$ cat src/rtl/auction_bid_collector.sv
// auction_bid_collector
//   Gathers sealed bids from 2**N bidders, one per valid/ready transfer, and
//   presents the packed bid vector to the combinational auction block. The
//   vector is held until the consumer acknowledges. The collector then clears
//   itself for the next round.
//
//   Parameters : N (bidder index width, 2**N lanes), W (bid width)
//   Ports      : clk, rst (sync, active high)
//                in_valid/in_ready/in_id/in_bid  - serial bid input handshake
//                close                           - force-close the round
//                bid[(2**N)*W-1:0]               - packed lanes, lane i at [i*W +: W]
//                submitted[2**N-1:0]             - per-bidder "stored this round"
//                out_valid/out_ready             - round-complete handshake
//                dup_err                         - 1-cycle pulse on a rejected duplicate
//
//   Build option: define AUCTION_REBID_EN to let a repeat bid overwrite the
//   stored lane (last bid wins, no dup_err). Without it the first bid is kept
//   and dup_err pulses.

// One bidder's storage: the bid value plus its submitted flag.
module auction_bid_lane #(
  parameter int W     = 3,
  parameter bit REBID = 1'b0
) (
  input  logic         clk,
  input  logic         rst,
  input  logic         clr,
  input  logic         sel,
  input  logic [W-1:0] din,
  output logic [W-1:0] q,
  output logic         sub
);
  always_ff @(posedge clk) begin
    if (rst || clr) begin
      q   <= '0;
      sub <= 1'b0;
    end else if (sel) begin
      // A repeat bid only lands when rebidding is enabled.
      if (!sub || REBID) q <= din;
      sub <= 1'b1;
    end
  end
endmodule

module auction_bid_collector #(
  parameter int N = 3,
  parameter int W = 3
) (
  input  logic                 clk,
  input  logic                 rst,
  input  logic                 in_valid,
  output logic                 in_ready,
  input  logic [N-1:0]         in_id,
  input  logic [W-1:0]         in_bid,
  input  logic                 close,
  output logic [(2**N)*W-1:0]  bid,
  output logic [2**N-1:0]      submitted,
  output logic                 out_valid,
  input  logic                 out_ready,
  output logic                 dup_err
);
  localparam int NL = 2**N;

`ifdef AUCTION_REBID_EN
  localparam bit REBID = 1'b1;
`else
  localparam bit REBID = 1'b0;
`endif

  typedef enum logic {COLLECT = 1'b0, HOLD = 1'b1} state_t;

  state_t                 state, state_nxt;
  logic                   accept;
  logic                   dup_hit;
  logic                   clr;
  logic [NL-1:0]          sel;
  logic [NL-1:0][W-1:0]   lane_q;

  assign in_ready  = (state == COLLECT);
  assign out_valid = (state == HOLD);
  assign accept    = in_valid && in_ready;
  assign dup_hit   = accept && submitted[in_id];
  assign bid       = lane_q;

  always_comb begin
    sel = '0;
    if (accept) sel[in_id] = 1'b1;
  end

  genvar i;
  generate
    for (i = 0; i < NL; i++) begin : g_lane
      auction_bid_lane #(.W(W), .REBID(REBID)) u_lane (
        .clk (clk),
        .rst (rst),
        .clr (clr),
        .sel (sel[i]),
        .din (in_bid),
        .q   (lane_q[i]),
        .sub (submitted[i])
      );
    end
  endgenerate

  always_ff @(posedge clk) begin
    if (rst) state <= COLLECT;
    else     state <= state_nxt;
  end

  // Close on force-close or when this cycle's accept fills the last lane;
  // the accepted bid still lands on the same edge.
  always_comb begin
    state_nxt = state;
    clr       = 1'b0;
    case (state)
      COLLECT: if (close || (accept && (&(submitted | sel)))) state_nxt = HOLD;
      HOLD: if (out_ready) begin
        state_nxt = COLLECT;
        clr       = 1'b1;
      end
      default: state_nxt = COLLECT;
    endcase
  end

  always_ff @(posedge clk) begin
    if (rst) dup_err <= 1'b0;
    else     dup_err <= dup_hit && !REBID;
  end
endmodule

$ cat config.mk
export PLATFORM = asap7
export DESIGN_NAME = auction_bid_collector
export DESIGN_NICKNAME = d
export VERILOG_FILES = /design/src/rtl/auction_bid_collector.sv
export SDC_FILE = /design/constraint.sdc
export NUM_CORES = 1
export LEC_CHECK = 0
export ABC_CLOCK_PERIOD_IN_PS = 450
export BUFFER_PORTS_ARGS = -buffer_cell BUFx4_ASAP7_75t_R
export CORE_MARGIN = 2
export CORE_UTILIZATION = 57
export CORNER = TC
export DETAILED_ROUTE_END_ITERATION = 8
export GPL_TIMING_DRIVEN = 1
export HOLD_SLACK_MARGIN = 3.0
export PLACE_DENSITY = 0.92
export REMOVE_ABC_BUFFERS = 1
export SLEW_MARGIN = 20
export SYNTH_ARGS = -nofsm -noshare
export SYNTH_HDL_FRONTEND = slang
export SYNTH_SLANG_ARGS = --single-unit
$ cat constraint.sdc
# times in ps, capacitances in fF
create_clock -name clk -period 450 [get_ports clk]
set_clock_uncertainty 15 [all_clocks]
set_input_delay 90 -clock clk [delete_from_list [all_inputs] [get_ports clk]]
set_output_delay 90 -clock clk [all_outputs]
set_load 2 [all_outputs]
==> results.cfg, run 1 <==
[yosys]
synth_top_cell_area_share_pct = 43.3
synth_commonest_cells = INVx1 (36), DFFHQNx1 (34), NAND2x1 (27)
synth_cells = 181
synthArstFlopShare_pct = 0
synthXorXnorAreaFrac_pct = 0
synth_compound_area_share_pct = 23.4
synth_area_leaders = DFFHQNx1 (43%), OA211x2 (12%), NAND2x1 (10%), INVx1 (6.9%), BUFx2 (3.5%)
netlist-cell-type-count = 23
synth_comb_area_leader = compound AO/OA/AOI/OAI gates
yosysTopAreaCell = DFFHQNx1
synth-seq-cells = 34
syn-cell-area_sq_um = 22.9
synth_flop_cell = DFFHQNx1
ys_seq_area_share_pct = 43.3
synth_fa_ha_area_share_pct = 0
synth.most_common_cell = INVx1
avgSynthCellArea_sq_um = 0.126
yosys_warnings = 1
synthSimpleGateAreaFrac_pct = 22.0

[worst_setup_path]
worstPathArrival_ps = 194
crit_slowest_cell = DFFHQNx1
cp.required_ps = 345
crit_fanout = 4
critPathLaunch = out_valid
r2r_start = out_valid
crit_end = out_valid
rr_worst_depth = 5
startpoint_type = flop
r2r_setup_slack_ps = 175
end_kind = primary output
cp_cell_sequence = INVx2 > BUFx4
cpPeakStageDelay_ps = 85
crit_type = flop to primary output
reg2reg_to = out_valid

[die]
rows = 22
start_util_pct = 61.5
die-height_microns = 10.3
die_area_sq_um = 107
core_area_sq_um = 37.2
die_width_microns = 10.3
pin_count = 46

[sta]
max_freq_mhz = 3350
slew_viol_final = 0
period_share_pct = 66.4
rsz0062_at_grt = false
hold_viol = 0
tightest_slew_ps = 142
maxSlewHeadroom_pct = 55.5
tns_ps = 0
setup_viol = 0
period_minus_slack_ps = 299

[clock_network]
cts_resized = 0
numCtsBuffers = 5
root_buffer = BUFx2
clkLatencyLatePin_ps = 51
clk_pin_slew_worst_paths_ps = 30
cts_num_sinks = 34
htree_levels = 2
cts_tree = done
cts_setup_buffers = 0
cts_hold_buf = 0
clockBufferDepth = 2

[route]
routed_wl_microns = 492
drtIter0Drc = 13
wl_m4_microns = 53
firstDrtPassIters = 4
wl_per_cell_microns = 1.85
m2Wirelength_microns = 161
drc = 0
dr_wl_m3_microns = 250
drtAntennaViolNets = 0
routed_via_density = 6.25
vias = 1663

[pwr]
p_sw_share_pct = 25.4
seq_power_share_pct = 53.8
p_clk_share_pct = 31.7
switchingPower_mw = 0.0449
peakVddDrop_mv = 2.25
p_per_area_mw_per_mm2 = 6190
p_leak_nw = 28.7
p_int_mw = 0.132
pwr-share-comb_pct = 14.5

[job]
cap_viol_max_count = 0

[placed_design]
io_buffers = 45
dp_hpwl_microns = 397
globalplace.congestion = 0.504
dp.cells = 258
dpl_cell_area_sq_um = 27.8

[cells_and_area]
fin_nets = 232
antenna_cells = 0
fin_area_sq_um = 28.6
layout.cells.non_filler = 266
fin_util_pct = 76.8
syn_to_final_growth_pct = 24.9
drive_gt1_share_pct = 43.7

[outcome]
outcome = finished, final reports clean

[hold_path]
min_from = rst
hp-class = input pin to flop

[global_route]
track_usage_pct = 5.65
grt_overflow = 0
grt_max_degree = 28
grt_pass1_vias = 1584
grt_pass1_wl_microns = 780
## cell type report
type                    count  area (sq um)
fillers                   177          8.65
multi-input cells          98          10.4
repair buffers             45          4.59
flip-flops and latches     34          9.91
inverters                  37          1.63
clock buffers               8         0.758
well taps                  44          1.28
## critical path, delay by kind of cell, from the launching register on
kind	cells	cell delay (ps)
buffers and inverters	2	58
flip-flops	1	85
## flip-flops by register name (all words and copies together), names as in the netlist
register and count:
out_valid 1, dup_err 1, g_lane.u_lane.sub 8, g_lane.u_lane.q 24
## power groups by stage
stage               Combinational (mW)  Clock, mW  Sequential (mW)
floorplan                       0.0148          0           0.0988
global placement                0.0254          0           0.0989
detailed placement              0.0258          0           0.0990
CTS                             0.0259     0.0560           0.0951
global route                    0.0269     0.0588           0.0952
finish                          0.0257     0.0560           0.0950
## cells by family (layout without fill, tap and decap cells)
group | after synthesis | count (layout)
buffers and inverters | 49 | 90
DFF | 34 | 34
AOI/OAI and AO/OA | 44 | 44
and+or+nand+nor | 54 | 54
## placed cells by master (no fill, tap or decap), drive strengths merged
| master | instances |
|---|---|
| AND2 | 6 |
| AND5 | 1 |
| AO21 | 5 |
| AOI21 | 5 |
| AOI211 | 1 |
| AOI22 | 2 |
| BUF | 53 |
| DFFHQN | 34 |
| INV | 37 |
| NAND2 | 28 |
| NAND3 | 1 |
| NOR2 | 3 |
| OA21 | 1 |
| OA211 | 24 |
| OA22 | 2 |
| OA31 | 2 |
| OAI21 | 2 |
| OR2 | 6 |
| OR3 | 8 |
| OR4 | 1 |
## per-layer routing
metal	track usage [%]	part of all wire, %
M2	10.3	33
M3	11.7	51
M4	3.27	11
M5	2.14	5.3
M6	0	0
M7	0	0
## worst min-delay path by stage
stage,endpoint,slack [ps],cells past startpoint
6_report,dup_err,40,2
5_1_grt,dup_err,37,2
4_1_cts,dup_err,40,2
3_5_place_dp,g_lane[0].u_lane.sub,49,1
3_3_place_gp,g_lane[0].u_lane.sub,48,1
2_1_floorplan,g_lane[0].u_lane.sub,43,1
## stage by stage
step           hold WS (ps)  power [mW]  setup slack (ps)
2_1_floorplan          43.2       0.114               175
3_3_place_gp           48.0       0.124               143
3_5_place_dp           49.0       0.125               140
4_1_cts                39.7       0.177               150
5_1_grt                37.1       0.181               144
6_report               40.4       0.177               151
Note: power is estimated with default switching activity, not from simulation.
==> run 2: changes to the inputs <==
--- a/config.mk
+++ b/config.mk
@@ -5,15 +5,15 @@
 export SDC_FILE = /design/constraint.sdc
 export NUM_CORES = 1
 export LEC_CHECK = 0
-export ABC_CLOCK_PERIOD_IN_PS = 450
+export ABC_CLOCK_PERIOD_IN_PS = 250
 export BUFFER_PORTS_ARGS = -buffer_cell BUFx4_ASAP7_75t_R
 export CORE_MARGIN = 2
-export CORE_UTILIZATION = 57
+export CORE_UTILIZATION = 48
 export CORNER = TC
 export DETAILED_ROUTE_END_ITERATION = 8
 export GPL_TIMING_DRIVEN = 1
 export HOLD_SLACK_MARGIN = 3.0
-export PLACE_DENSITY = 0.92
+export PLACE_DENSITY = 0.84
 export REMOVE_ABC_BUFFERS = 1
 export SLEW_MARGIN = 20
 export SYNTH_ARGS = -nofsm -noshare
==> constraint.sdc (replaced) <==
# times in ps, capacitances in fF
create_clock -name clk -period 250 [get_ports clk]
set_clock_uncertainty 15 [all_clocks]
set_input_delay 50 -clock clk [delete_from_list [all_inputs] [get_ports clk]]
set_output_delay 50 -clock clk [all_outputs]
set_load 2 [all_outputs]
==> results.cfg, run 2 (same netlist as run 1, synthesis figures left out) <==
[pwr]
peakVddDrop_mv = 2.37
p_total_mw = 0.332
p_leak_nw = 32.3
p_per_area_mw_per_mm2 = 10800

[worst_setup_path]
r2r_setup_slack_ps = -4
critPathLaunch = out_valid
rr_worst_depth = 7
crit_end = out_valid
crit_fanout = 4
startpoint_type = flop
cp.required_ps = 279
crit_type = flop to flop
r2r_start = out_valid
worstPathArrival_ps = 283
end_kind = flop
reg2reg_to = out_valid

[placed_design]
io_buffers = 45
dp_hpwl_microns = 379
post-place-ws_ps = -14.8
dpl_cell_area_sq_um = 29.7
globalplace.congestion = 0.508
dp.cells = 281

[cells_and_area]
fin_nets = 254
drive_gt1_share_pct = 49.8
layout.cells.non_filler = 291
top_register = g_lane.u_lane.q
antenna_cells = 0
fin_area_sq_um = 30.8
syn_to_final_growth_pct = 34.8
final_common_cell = BUFx4
largest_reg_flops = 24
mostFrequentLayoutCells = BUFx4 (45), INVx1 (36), DFFHQNx1 (33), NAND2x1 (27), OA211x2 (24)
reg_top3 = g_lane.u_lane.q x24, g_lane.u_lane.sub x8
nFillCells = 261
multi_input_area_sq_um = 10.4
regArea_sq_um = 9.93

[global_route]
track_usage_pct = 4.95
use_m4_pct = 2.92
busiest_layer = M2
grt_pass1_wl_microns = 766
grt_overflow = 0
grt_use_m3_pct = 8.76
grt_pass1_vias = 1564
grt_max_degree = 28
use_m2_pct = 10.6

[sta]
fin_ws_ps = -4.21
period_share_pct = 102
rsz0062_at_grt = true
max_freq_mhz = 3930
hold_viol = 0
tightest_slew_ps = 76.3
period_minus_slack_ps = 254
setup_viol = 2
slew_viol_final = 0
maxSlewHeadroom_pct = 76.2

[route]
drc = 0
routed_via_density = 5.84
drtAntennaViolNets = 0
vias = 1699
routed_wl_microns = 472
wl_per_cell_microns = 1.62
firstDrtPassIters = 2
drtIter0Drc = 42

[outcome]
violations = negative setup slack
outcome = complete, but fails checks

[die]
die_area_sq_um = 119
core_area_sq_um = 44.1
die_width_microns = 10.9
die-height_microns = 10.9
pin_count = 46
rows = 24
start_util_pct = 51.9

[clock_network]
clkLatencyLatePin_ps = 51
htree_levels = 2
clockBufferDepth = 2
root_buffer = BUFx2
cts_num_sinks = 34
clk_pin_slew_worst_paths_ps = 32
numCtsBuffers = 5
cts_tree = done

[hold_path]
hp-class = input pin to flop

[job]
cap_viol_max_count = 0
run 2: changes by cell type in the layout (fill, tap and decap cells not counted), moves of 2 or more:
cell    before  now
BUFx6f       0    3
OR3x1        8    6
BUFx3        0   18
OR3x2        0    2
run 2: per-stage QoR:
stage / hold WS [ps] / utilization [%] / TNS [ps]
after floorplan: 31.5 / - / -109
after global placement: 45.6 / 67.4 / -27.4
after detailed placement: 46.0 / 67.4 / -38.4
after CTS: 8.44 / 69.6 / -4.03
after global routing: 6.07 / 69.9 / -24.0
final: 8.77 / 69.9 / -6.16
run 2: final cells by class:
cell class | count | area share [%]
clock buffer | 7 | 2.51
inverter | 37 | 5.34
tap | 48 | 4.54
multi-input combinational | 98 | 33.8
timing repair buffer | 67 | 21.7
sequential | 34 | 32.2
run 2: critical path, cell delays in order, from the launching register on:
cell and delay, ps:
DFFHQNx2 65, BUFx6f 22, NAND2x2 11, BUFx3 22, OR2x2 24, AOI22x1 13, AND5x1 44, OA31x2 29
run 2: how the worst min path moves through the flow:
stage                               from              endpoint  slack (ps)  cells after the start
finish                             close             out_valid           9                      2
detailed placement  g_lane[0].u_lane.sub  g_lane[0].u_lane.sub          46                      1
global route                       close             out_valid           6                      2
floorplan                            rst               dup_err          31                      1
CTS                                close             out_valid           8                      2
global placement    g_lane[0].u_lane.sub  g_lane[0].u_lane.sub          46                      1
run 2: what timing repair did:
| item | in CTS | in global routing |
|---|---|---|
| endpoints found under the hold margin | 1 | 0 |
| gates cloned | 0 | 0 |
| setup endpoints to repair | 6 | 11 |
| hold buffers | 1 | 0 |
| gates resized for setup | 1 | 3 |
| setup buffers | 1 | 1 |
| pin swaps | 5 | 3 |
run 2: routing by layer:
metal  vias to the layer above  wire, microns  part of all wire, %
M2                         879            192                   41
M7                           -              0                    0
M3                          90            210                   44
M5                           0             18                  3.8
M6                           0              0                    0
M4                          26             51                   11
M1                         704              -                    -
run 2: power by group:
part           internal, mW  leakage (nW)  total, mW  switching (mW)
combinational        0.0297          23.8     0.0556          0.0258
sequential            0.167          7.54      0.170         0.00373
clock                0.0538         0.955      0.106          0.0526
total                 0.250          32.3      0.332          0.0821
==> run 3: changes to the inputs <==
--- a/config.mk
+++ b/config.mk
@@ -5,15 +5,15 @@
 export SDC_FILE = /design/constraint.sdc
 export NUM_CORES = 1
 export LEC_CHECK = 0
-export ABC_CLOCK_PERIOD_IN_PS = 250
+export ABC_CLOCK_PERIOD_IN_PS = 253
 export BUFFER_PORTS_ARGS = -buffer_cell BUFx4_ASAP7_75t_R
 export CORE_MARGIN = 2
-export CORE_UTILIZATION = 48
+export CORE_UTILIZATION = 53
 export CORNER = TC
 export DETAILED_ROUTE_END_ITERATION = 8
 export GPL_TIMING_DRIVEN = 1
 export HOLD_SLACK_MARGIN = 3.0
-export PLACE_DENSITY = 0.84
+export PLACE_DENSITY = 0.87
 export REMOVE_ABC_BUFFERS = 1
 export SLEW_MARGIN = 20
 export SYNTH_ARGS = -nofsm -noshare
==> constraint.sdc (replaced) <==
# times in ps, capacitances in fF
create_clock -name clk -period 253 [get_ports clk]
set_clock_uncertainty 15 [all_clocks]
set_input_delay 50.6 -clock clk [delete_from_list [all_inputs] [get_ports clk]]
set_output_delay 50.6 -clock clk [all_outputs]
set_load 2 [all_outputs]
==> results.cfg, run 3 (same netlist as run 1, synthesis figures left out) <==
[route]
drtIter0Drc = 12
m2Wirelength_microns = 189
vias = 1783
dr_wl_m3_microns = 280
drc = 0
routed_wl_microns = 544
wl_per_cell_microns = 1.88
firstDrtPassIters = 2
routed_via_density = 6.15
drtAntennaViolNets = 0
wl_m4_microns = 51

[outcome]
outcome = complete, but fails checks
violations = negative setup slack

[clock_network]
root_buffer = BUFx2
clkLatencyLatePin_ps = 52
numCtsBuffers = 5
clk_pin_slew_worst_paths_ps = 35
htree_levels = 2
clockBufferDepth = 2
cts_num_sinks = 34
cts_tree = done

[sta]
slew_viol_final = 0
period_share_pct = 103
hold_viol = 0
tightest_slew_ps = 72.2
maxSlewHeadroom_pct = 77.4
max_freq_mhz = 3820
period_minus_slack_ps = 262
rsz0062_at_grt = true
fin_ws_ps = -8.80
setup_viol = 4

[hold_path]
hp-class = input pin to flop

[cells_and_area]
reg_top3 = g_lane.u_lane.q x24, g_lane.u_lane.sub x8
top_register = g_lane.u_lane.q
fin_nets = 254
final_common_cell = BUFx4
fin_util_pct = 77.9
layout.cells.non_filler = 290
mostFrequentLayoutCells = BUFx4 (43), INVx1 (36), DFFHQNx1 (33), NAND2x1 (27), OA211x2 (24)
antenna_cells = 0
largest_reg_flops = 24
drive_gt1_share_pct = 50.4
nFillCells = 205
syn_to_final_growth_pct = 37.0

[worst_setup_path]
crit_fanout = 4
cp.required_ps = 283
cpPeakStageDelay_ps = 75
worstPathArrival_ps = 291
end_kind = flop
cp_cell_sequence = BUFx6f > NAND3x2 > OR3x1 > AOI22x1 > AND5x1 > OA31x2
crit_type = flop to flop
crit_slowest_cell = DFFHQNx2
startpoint_type = flop

[pwr]
peakVddDrop_mv = 4.66
p_leak_nw = 33.4
switchingPower_mw = 0.0856
pwr-share-comb_pct = 15.6
p_sw_share_pct = 23.5
seq_power_share_pct = 46.5
p_int_mw = 0.278
p_per_area_mw_per_mm2 = 11600
p_clk_share_pct = 37.9

[placed_design]
dp.cells = 278
dp_hpwl_microns = 425
globalplace.congestion = 0.504
io_buffers = 45

[global_route]
grt_pass1_vias = 1733
track_usage_pct = 6.06
grt_max_degree = 28
grt_overflow = 0
grt_pass1_wl_microns = 859

[die]
die_area_sq_um = 112
die-height_microns = 10.6
start_util_pct = 56.8
pin_count = 46
rows = 23
core_area_sq_um = 40.2
die_width_microns = 10.6

[job]
cap_viol_max_count = 0
run 3: power by group through the flow:
stage / clock network [mW] / registers, mW / logic (mW)
6_report: 0.138 / 0.169 / 0.0568
5_1_grt: 0.143 / 0.169 / 0.0593
4_1_cts: 0.138 / 0.169 / 0.0556
3_5_place_dp: 0 / 0.176 / 0.0529
3_3_place_gp: 0 / 0.176 / 0.0521
2_1_floorplan: 0 / 0.176 / 0.0264
run 3: per-stage QoR:
| step | power [mW] | area [sq um] | worst slack (ps) | TNS, ps | hold slack (ps) |
|---|---|---|---|---|---|
| after detailed placement | 0.229 | 29.6 | -13.6 | -57.4 | 47.0 |
| after CTS | 0.363 | 31.2 | -7.85 | -14.5 | 9.12 |
| after global routing | 0.372 | 31.3 | -13.8 | -50.2 | 5.96 |
| after floorplan | 0.202 | 21.9 | -21.6 | -66.7 | 32.1 |
| after global placement | 0.228 | 29.6 | -8.15 | -29.2 | 46.8 |
| final | 0.363 | 31.3 | -8.80 | -22.1 | 9.10 |
run 3: layout make-up:
| type | instances | area (sq um) | area share [%] |
|---|---|---|---|
| well taps | 46 | 1.34 | 4.28 |
| repair buffers | 67 | 6.85 | 21.9 |
| flip-flops and latches | 34 | 9.93 | 31.7 |
| multi-input cells | 98 | 10.4 | 33.3 |
| inverters | 37 | 1.68 | 5.35 |
| clock buffers | 8 | 1.12 | 3.58 |
run 3: final timing paths:
path | startpoint | to | slack [ps] | cells past startpoint
setup reg to reg | out_valid | out_valid | -9 | 6
hold / removal | close | out_valid | 9 | 2
hold reg to reg | g_lane[0].u_lane.sub | g_lane[0].u_lane.sub | 48 | 1
setup / recovery | out_valid | out_valid | -9 | 6
run 3: worst max-delay path, delay by kind of cell, from the launching register on:
kind | cells | cell delay, ps
flops | 1 | 75
simple gates | 3 | 94
compound gates | 2 | 45
buf+inv | 1 | 24
run 3: timing repair:
action | 4_1_cts | 5_1_grt
hold endpoints to repair | 1 | 0
hold buffers | 1 | 0
pin swaps | 1 | 11
setup endpoints to repair | 6 | 14
setup buffers | 3 | 0
gates resized for setup | 3 | 9
run 3: layer usage:
metal	GRT usage, %	vias to the layer above	part of all wire [%]
M7	0	-	0
M6	0	0	0
M5	1.90	0	4.0
M4	2.68	30	9.4
M3	13.0	108	51
M2	11.7	940	35
M1	-	705	-
